## src/rtl/display_pkg.sv

```systemverilog
// Shared types and helpers for the display FIFO read sequencer.
// Holds the FSM state encoding and the per-frame word-count arithmetic.
package display_pkg;

    typedef enum logic [1:0] {
        ST_IDLE    = 2'd0,
        ST_FILL    = 2'd1,
        ST_WAIT_VS = 2'd2,
        ST_ACTIVE  = 2'd3
    } disp_rd_state_t;

    localparam int unsigned WORD_CNT_W = 21;

    // Number of FIFO words one complete frame should consume.
    function automatic int unsigned expected_words(
        input int unsigned crop_start,
        input int unsigned crop_end,
        input int unsigned lines
    );
        return (crop_end - crop_start) * lines;
    endfunction

    localparam int unsigned DEF_EXPECTED_WORDS = expected_words(210, 750, 1080);

endpackage

```

## src/rtl/display_sel_delay.sv

```systemverilog
// LATENCY-deep 1-bit shift register that aligns the mux select with FIFO read data.
// Only reset clears it, so selects already in flight keep draining across state changes.
module display_sel_delay #(
    parameter int unsigned LATENCY = 3
) (
    input  logic clk,
    input  logic srst,
    input  logic sel_i,
    output logic sel_o
);

    logic [LATENCY-1:0] pipe_q;

    generate
        if (LATENCY == 1) begin : g_single
            always_ff @(posedge clk) begin
                if (srst) begin
                    pipe_q <= '0;
                end else begin
                    pipe_q <= sel_i;
                end
            end
        end else begin : g_multi
            always_ff @(posedge clk) begin
                if (srst) begin
                    pipe_q <= '0;
                end else begin
                    pipe_q <= {pipe_q[LATENCY-2:0], sel_i};
                end
            end
        end
    endgenerate

    assign sel_o = pipe_q[LATENCY-1];

endmodule

```

## src/rtl/display_fifo_rd_sequencer.sv

```systemverilog
// Gates display FIFO readout on fill level and vsync, issues reads inside the crop window,
// and tracks underflow / frame word-count errors with sticky debug status.
module display_fifo_rd_sequencer
    import display_pkg::*;
#(
    parameter int unsigned FIFO_DEPTH   = 4096,
    parameter int unsigned START_LEVEL  = 2048,
    parameter int unsigned CROP_START   = 210,
    parameter int unsigned CROP_END     = 750,
    parameter int unsigned ACTIVE_LINES = 1080,
    parameter int unsigned RD_LATENCY   = 3
) (
    input  logic                          iHdmiClk,
    input  logic                          iRst,
    input  logic                          iEnable,
    input  logic                          iRstDebugReg,
    input  logic [$clog2(FIFO_DEPTH)-1:0] ivFifoCount,
    input  logic                          iFifoEmpty,
    input  logic                          iVgaVs,
    input  logic                          iVgaVd,
    input  logic [13:0]                   ivVgaX,
    output logic                          oFifoRdEn,
    output logic                          oDataSel,
    output logic [1:0]                    ov2State,
    output logic                          oUnderflowErr,
    output logic                          oFrameWordErr,
    output logic [31:0]                   ov32FrameCount
);

    localparam logic [WORD_CNT_W-1:0] EXPECTED_WORDS =
        WORD_CNT_W'(expected_words(CROP_START, CROP_END, ACTIVE_LINES));

    disp_rd_state_t         state_q, state_d;
    logic                   vs_q;
    logic [WORD_CNT_W-1:0]  word_cnt_q, word_cnt_d;
    logic [31:0]            frame_cnt_q, frame_cnt_d;
    logic                   underflow_q, underflow_d;
    logic                   frame_word_err_q, frame_word_err_d;

    logic                   vs_fall;
    logic                   in_window;
    logic                   fifo_above_start;
    logic                   rd_en;
    logic                   underflow_evt;
    logic                   frame_end;

    assign vs_fall          = vs_q && !iVgaVs;
    assign in_window        = iVgaVd && (32'(ivVgaX) >= CROP_START) && (32'(ivVgaX) < CROP_END);
    assign fifo_above_start = 32'(ivFifoCount) > START_LEVEL;
    // Reset gates the read strobe combinationally so reads stop in the reset cycle itself.
    assign rd_en            = !iRst && (state_q == ST_ACTIVE) && in_window;
    assign underflow_evt    = rd_en && iFifoEmpty;
    // Underflow wins over a coincident frame boundary: no compare, no frame count.
    assign frame_end        = (state_q == ST_ACTIVE) && vs_fall && !underflow_evt;

    always_comb begin
        state_d          = state_q;
        word_cnt_d       = word_cnt_q;
        frame_cnt_d      = frame_cnt_q;
        underflow_d      = underflow_q;
        frame_word_err_d = frame_word_err_q;

        case (state_q)
            ST_IDLE: begin
                if (iEnable) state_d = ST_FILL;
            end
            ST_FILL: begin
                if (!iEnable)              state_d = ST_IDLE;
                else if (fifo_above_start) state_d = ST_WAIT_VS;
            end
            ST_WAIT_VS: begin
                if (!iEnable)     state_d = ST_IDLE;
                else if (vs_fall) state_d = ST_ACTIVE;
            end
            ST_ACTIVE: begin
                if (underflow_evt)            state_d = ST_FILL;
                else if (vs_fall && !iEnable) state_d = ST_IDLE;
            end
            default: state_d = ST_IDLE;
        endcase

        if ((state_q != ST_ACTIVE) || underflow_evt || frame_end) begin
            word_cnt_d = '0;
        end else if (rd_en) begin
            word_cnt_d = word_cnt_q + WORD_CNT_W'(1);
        end

        if (iRstDebugReg) begin
            underflow_d      = 1'b0;
            frame_word_err_d = 1'b0;
            frame_cnt_d      = '0;
        end else begin
            if (underflow_evt) underflow_d = 1'b1;
            if (frame_end) begin
                frame_cnt_d = frame_cnt_q + 32'd1;
                if (word_cnt_q != EXPECTED_WORDS) frame_word_err_d = 1'b1;
            end
        end
    end

    always_ff @(posedge iHdmiClk) begin
        if (iRst) begin
            state_q          <= ST_IDLE;
            vs_q             <= 1'b1;
            word_cnt_q       <= '0;
            frame_cnt_q      <= '0;
            underflow_q      <= 1'b0;
            frame_word_err_q <= 1'b0;
        end else begin
            state_q          <= state_d;
            vs_q             <= iVgaVs;
            word_cnt_q       <= word_cnt_d;
            frame_cnt_q      <= frame_cnt_d;
            underflow_q      <= underflow_d;
            frame_word_err_q <= frame_word_err_d;
        end
    end

    display_sel_delay #(
        .LATENCY (RD_LATENCY)
    ) u_sel_delay (
        .clk   (iHdmiClk),
        .srst  (iRst),
        .sel_i (rd_en),
        .sel_o (oDataSel)
    );

    assign oFifoRdEn      = rd_en;
    assign ov2State       = state_q;
    assign oUnderflowErr  = underflow_q;
    assign oFrameWordErr  = frame_word_err_q;
    assign ov32FrameCount = frame_cnt_q;

endmodule
```

## config.mk

```make
export PLATFORM = ihp-sg13g2
export DESIGN_NAME = display_fifo_rd_sequencer
export DESIGN_NICKNAME = d
export VERILOG_FILES = /design/src/rtl/display_pkg.sv /design/src/rtl/display_sel_delay.sv /design/src/rtl/display_fifo_rd_sequencer.sv
export SDC_FILE = /design/constraint.sdc
export NUM_CORES = 1
export LEC_CHECK = 0
export BUFFER_PORTS_ARGS = -buffer_cell sg13g2_buf_4
export CAP_MARGIN = 15
export CORE_UTILIZATION = 35
export CTS_BUF_LIST = sg13g2_buf_2
export DETAILED_ROUTE_END_ITERATION = 7
export PLACE_DENSITY = 0.59
export SYNTH_ARGS = -nofsm -noshare
export SYNTH_HDL_FRONTEND = slang
export SYNTH_HIERARCHICAL = 1
export SYNTH_SLANG_ARGS = --single-unit
```

## constraint.sdc

```tcl
create_clock -name iHdmiClk -period 4 [get_ports iHdmiClk]
set_input_delay 0 -clock iHdmiClk [delete_from_list [all_inputs] [get_ports iHdmiClk]]
set_output_delay 0 -clock iHdmiClk [all_outputs]
set_load 0.005 [all_outputs]
```

# After elaboration in Yosys (flattened, before gate mapping)
# Index checks and enable logic that the tools add are counted.
[word_totals]
word_cells = 49
regBits = 61
in_bits = 33
[classes]
n_lt_le_gt_ge = 3
reduce_logical = 20
add_sub_neg = 2
n_eq_ne = 9
n_mux = 8
[op_table]
columns = ["op", "n"]
rows = [
  ["adder 32 x 1 -> 32 bit (second input constant)", 1],
  ["adder 21 x 1 -> 21 bit (second input constant)", 1],
  ["inequality test 21 x 20 -> 1 bit (second input constant)", 1],
  ["greater-or-equal comparator 14 x 8 -> 1 bit (second input constant)", 1],
  ["< comparator 14 x 10 -> 1 bit (second input constant)", 1],
  ["2-to-1 mux 2 bit", 7],
  ["greater-than comparator 12 bit (second input constant)", 1],
  ["logical AND 1 bit", 9],
  ["case mux 2 bit (4 select lines)", 1],
  ["inequality test 3 bit (second input constant)", 2],
  ["equality test 2 bit (second input constant)", 2],
  ["logical NOT 1 bit", 4],
  ["inequality test 2 bit (second input constant)", 2],
  ["AND reduction 4 bit", 1],
  ["OR reduction 2 bit", 2],
  ["inequality test 3 x 2 -> 1 bit (second input constant)", 1],
  ["equality test 2 x 1 -> 1 bit (second input constant)", 1],
  ["logical NOT 2 bit", 1],
  ["logical OR 1 bit", 2],
  ["AND reduction 2 bit", 1],
]

# Longest topological paths before layout
[logic_depth]
depth_word = 9
depth_mapped = 8
mapped_depth_nobuf = 5

# Cells and area by module
# Netlist, hierarchy kept.
[modules_own_cells]
columns = ["module", "area_each_um2", "cells_each", "n_inst"]
rows = [
  ["display_fifo_rd_sequencer", 6421.2, 419, 1],
  ["display_sel_delay", 181.4, 7, 1],
]

# Worst setup path before layout
# Ideal clock, no wire load.
[synth_timing]
path_type = "reg2reg"
startpoint = "register word_cnt_q[0]"
endpoint = "register word_cnt_q[19]"
arrival_ns = 1.247
setup_ns = 0.122
path_stages_with_launch = 7
period_less_slack_ns = 1.369
setup_slack_ns = 2.631
path_cell_list = "dfrbpq_1 -> buf_16 -> nand4_1 -> nor4_2 -> nand4_1 -> nor3_1 -> mux2_1"
[synth_via]
elab_chain_cells = 1
[synth_rtl]
columns = ["item", "line_no", "text"]
rows = [
  ["start: declaration", "display_fifo_rd_sequencer.sv:35", "logic [WORD_CNT_W-1:0] word_cnt_q, word_cnt_d;"],
  ["start signal: assignment", "display_fifo_rd_sequencer.sv:112", "word_cnt_q <= word_cnt_d;"],
  ["adder 21 x 1 -> 21 bit", "display_fifo_rd_sequencer.sv:85", "word_cnt_d = word_cnt_q + WORD_CNT_W'(1);"],
]
# No other way between the ends.
# A chain may end at the register's enable or synchronous reset.

# Final worst setup path
[layout_timing]
startpoint = "register state_q[1] (netlist: ov2State[1])"
endpoint = "register frame_cnt_q[19] (netlist: ov32FrameCount[19])"
[layout_via]
elab_chain_cells = 6
word_cells_on_any_way = 7
cone_classes = "eq/ne (1); reduce/logical (6)"
[layout_rtl]
columns = ["item", "line_no", "text"]
rows = [
  ["start: declaration", "display_fifo_rd_sequencer.sv:33", "disp_rd_state_t state_q, state_d;"],
  ["start signal: assignment", "display_fifo_rd_sequencer.sv:110", "state_q <= state_d;"],
  ["equality test 2 bit *", "display_fifo_rd_sequencer.sv:51, display_fifo_rd_sequencer.sv:54", ""],
  ["logical AND 1 bit (2 in a row)", "display_fifo_rd_sequencer.sv:51", "assign rd_en = !iRst && (state_q == ST_ACTIVE) && in_window;"],
  ["logical AND 1 bit", "display_fifo_rd_sequencer.sv:52", "assign underflow_evt = rd_en && iFifoEmpty;"],
  ["logical NOT 1 bit", "display_fifo_rd_sequencer.sv:54", "assign frame_end = (state_q == ST_ACTIVE) && vs_fall && !underflow_evt;"],
  ["logical AND 1 bit *", "display_fifo_rd_sequencer.sv:54", ""],
  ["end signal: assignment", "display_fifo_rd_sequencer.sv:113", "frame_cnt_q <= frame_cnt_d;"],
  ["end: declaration", "display_fifo_rd_sequencer.sv:36", "logic [31:0] frame_cnt_q, frame_cnt_d;"],
]
# Every way passes the cells marked *; elsewhere a longest branch is shown, timed or not.

==> flow_summary.toml <==
[outcome]
outcome = "finished, violations left"
violations = "fanout limit"

[sta]
final_hold_viol_count = 0
setup_tns_ps = 0
slew_violations = 0
rsz0062_at_grt = "no"
max_freq_ghz = 0.503
skew_ps = 14.9
finalCritPeriodShare = 0.497
setup_viol_count_final = 0
slew_headroom = 0.763
fin_crit_ps = 1990
timing.hold.ws_ps = 27.5
tightestPinTransition_ps = 594
drv_fanout = 1

[global_routing]
grt_util_metal4 = 0
grt_pass1_vias = 3308
grt.metal3_usage = 0.0926
grt_antenna_before_repair = 0
grt_overflow = 0
globalRoutemetal2Util = 0.162
grt_max_degree = 17
grt_first_pass_wirelength_microns = 20800
busiest_layer = "Metal2"
grt.total_usage = 0.0619

[yosys]
ys_seq_area_frac = 0.453
ys.flop_type = "dfrbpq_1"
synth_top_cell_area_share = 0.453
synth_cells = 426
yosysMostFrequentCell = "dfrbpq_1"
syn_area_sq_um = 6600
synth_top_area_cell = "dfrbpq_1"
netlist_top_cells_count = "dfrbpq_1, nor3_1, a21oi_1"
yosysUniqueCellTypes = 29
syn_avg_cell_area_sq_um = 15.5
synth-warning-count = 4
synth_area_leaders = "dfrbpq_1, mux2_1, nor3_1"
ys_ff_latch = 61

[floorplan]
core_sq_um = 18100
die_area_sq_um = 29700
ios = 71
die_h_microns = 172
die_x_microns = 172
start_util = 0.365
tap_cells = 0
row_count = 35

[clock_network]
cts.clk_slew.worst_paths_ps = 60
postCtsSetupRepairBufs = 0
cts_tree = "done"
cts.sinks = 61
htree_levels = 4
clkLatencyLatePin_ps = 320
ctsRootBufferMaster = "buf_2"
cts_inserted_buffers = 17
clock_path_buffers = 2

[setup_path]
crit_arrival_ps = 2180
cp_max_fo = 7
reg2reg_to = "ov32FrameCount[19]"
required_ps = 4190
reg2regPathDepth = 8
worstSetupEndpoint = "ov32FrameCount[19]"
reg2reg_slack_ps = 2010
path_class = "reg -> reg"
reg2reg_from = "ov2State[1]"
worstSetupStartpointType = "flip-flop"
crit_start = "ov2State[1]"
crit_path_end_kind = "flip-flop"

[worst_hold_path]
min_path_type = "in -> reg"

[final_layout]
layout-drive-gt1-share = 0.155
finalNetCount = 611
insertedDiodeCount = 0
area_growth_pct = 25.3

[detailed_routing]
dr_wl_metal3_microns = 5360
vias = 3323
drt_iter0_markers = 179
wl_metal4_microns = 244
drt.antenna.violating_nets = 0
post_drt_wl_per_cell_microns = 22.4
vias_per_cell = 5.74
wl_microns = 13000
drcViolationCount = 0
wirelength_metal2_microns = 7370
drt-pass1-iter-count = 4

[power_and_ir_drop]
powerDensity_nw_per_um2 = 133
ir_drop_v = 0.00223
p_leak_nw = 642

[placed_design]
finalWeightedCongestion = 0.483
dpl.hpwl_microns = 9980
place.port_buffers = 69

[job]
cap_violations = 0
## flip-flops by register name, summed over array words and instances (netlist names)
register and count:
oFrameWordErr 1, oUnderflowErr 1, ov2State 2, ov32FrameCount 32
u_sel_delay/pipe_q 3, vs_q 1, word_cnt_q 21
## layout make-up
class | instances | area (sq um)
fillers | 1130 | 9820
multi-input cells | 305 | 3180
flip-flops and latches | 61 | 2990
repair buffers | 103 | 1330
tie cells | 61 | 443
inverters | 29 | 158
clock buffers | 17 | 154
clock inverters | 3 | 16.3
## stage by stage
stage	worst slack (ps)	instance area, sq um	power (mW)	std cells	utilization
after global routing	1810	8270	1.14	579	0.457
after floorplan	2630	7030	0.854	485	-
after CTS	2000	8270	1.11	579	0.457
final	2010	8270	1.10	579	0.457
after global placement	2020	7960	0.878	550	0.440
after detailed placement	2020	7960	0.879	550	0.440
## critical path: stages (launching register included)
cell and delay [ps]:
dfrbpq_1 260, nand3b_1 210, or4_1 250, nor4_1 380, buf_1 230, buf_1 160, buf_1 170, nor3_1 80
mux2_1 130
## worst min-delay path by stage
stage	from	endpoint	slack (ps)	cells past startpoint
2_1_floorplan	iRst	u_sel_delay/pipe_q[0]	50	1
3_3_place_gp	iVgaVs	vs_q	180	2
3_5_place_dp	iVgaVs	vs_q	190	2
4_1_cts	iRstDebugReg	ov32FrameCount[30]	20	4
5_1_grt	iRstDebugReg	ov32FrameCount[30]	10	4
6_report	iRstDebugReg	ov32FrameCount[30]	30	4
## metal layers
| layer | vias to the layer above | part of all wire |
|---|---|---|
| Metal3 | 54 | 0.41 |
| Metal1 | 1805 | - |
| Metal5 | - | 0 |
| Metal4 | 0 | 0.019 |
| Metal2 | 1464 | 0.57 |
## kinds of logic (layout without fill, tap and decap cells)
group / after synthesis / after routing / share of synthesized area
and+or+nand+nor: 216 / 216 / 0.322
AOI/OAI and AO/OA: 63 / 63 / 0.0888
DFF: 61 / 61 / 0.453
buffers and inverters: 58 / 152 / 0.0632
muxes: 25 / 25 / 0.0687
other: 2 / 61 / 0.00220
xor gates and xnor gates: 1 / 1 / 0.00220
## layout by cell type (no fill, tap or decap)
cell / instances
and4_1: 3
nor4_2: 2
inv_1: 32
mux2_1: 25
nand2b_1: 5
nor2_1: 29
or2_1: 4
nor2b_1: 3
a21o_1: 1
dfrbpq_1: 61
nor3_2: 1
o21ai_1: 27
dlygate4sd3_1: 9
nor4_1: 16
and3_1: 8
nand3_1: 24
buf_1: 24
nand4_1: 17
xnor2_1: 1
buf_2: 18
or4_1: 4
nand2_1: 18
nand3b_1: 11
a221oi_1: 2
and2_1: 20
or3_1: 15
buf_4: 69
a21oi_1: 33
nor3_1: 36
tiehi: 61
## where the power goes
part	total [mW]	internal [mW]	switching (mW)
sequential	0.822	0.821	0.00145
clock	0.230	0.0846	0.145
combinational	0.0482	0.0249	0.0232
## timing repair
| action | CTS | global route |
|---|---|---|
| gates resized for setup | 0 | 0 |
| hold buffers | 9 | 0 |
| hold endpoints to repair | 6 | 0 |
Power figures use the tool's default switching activity.
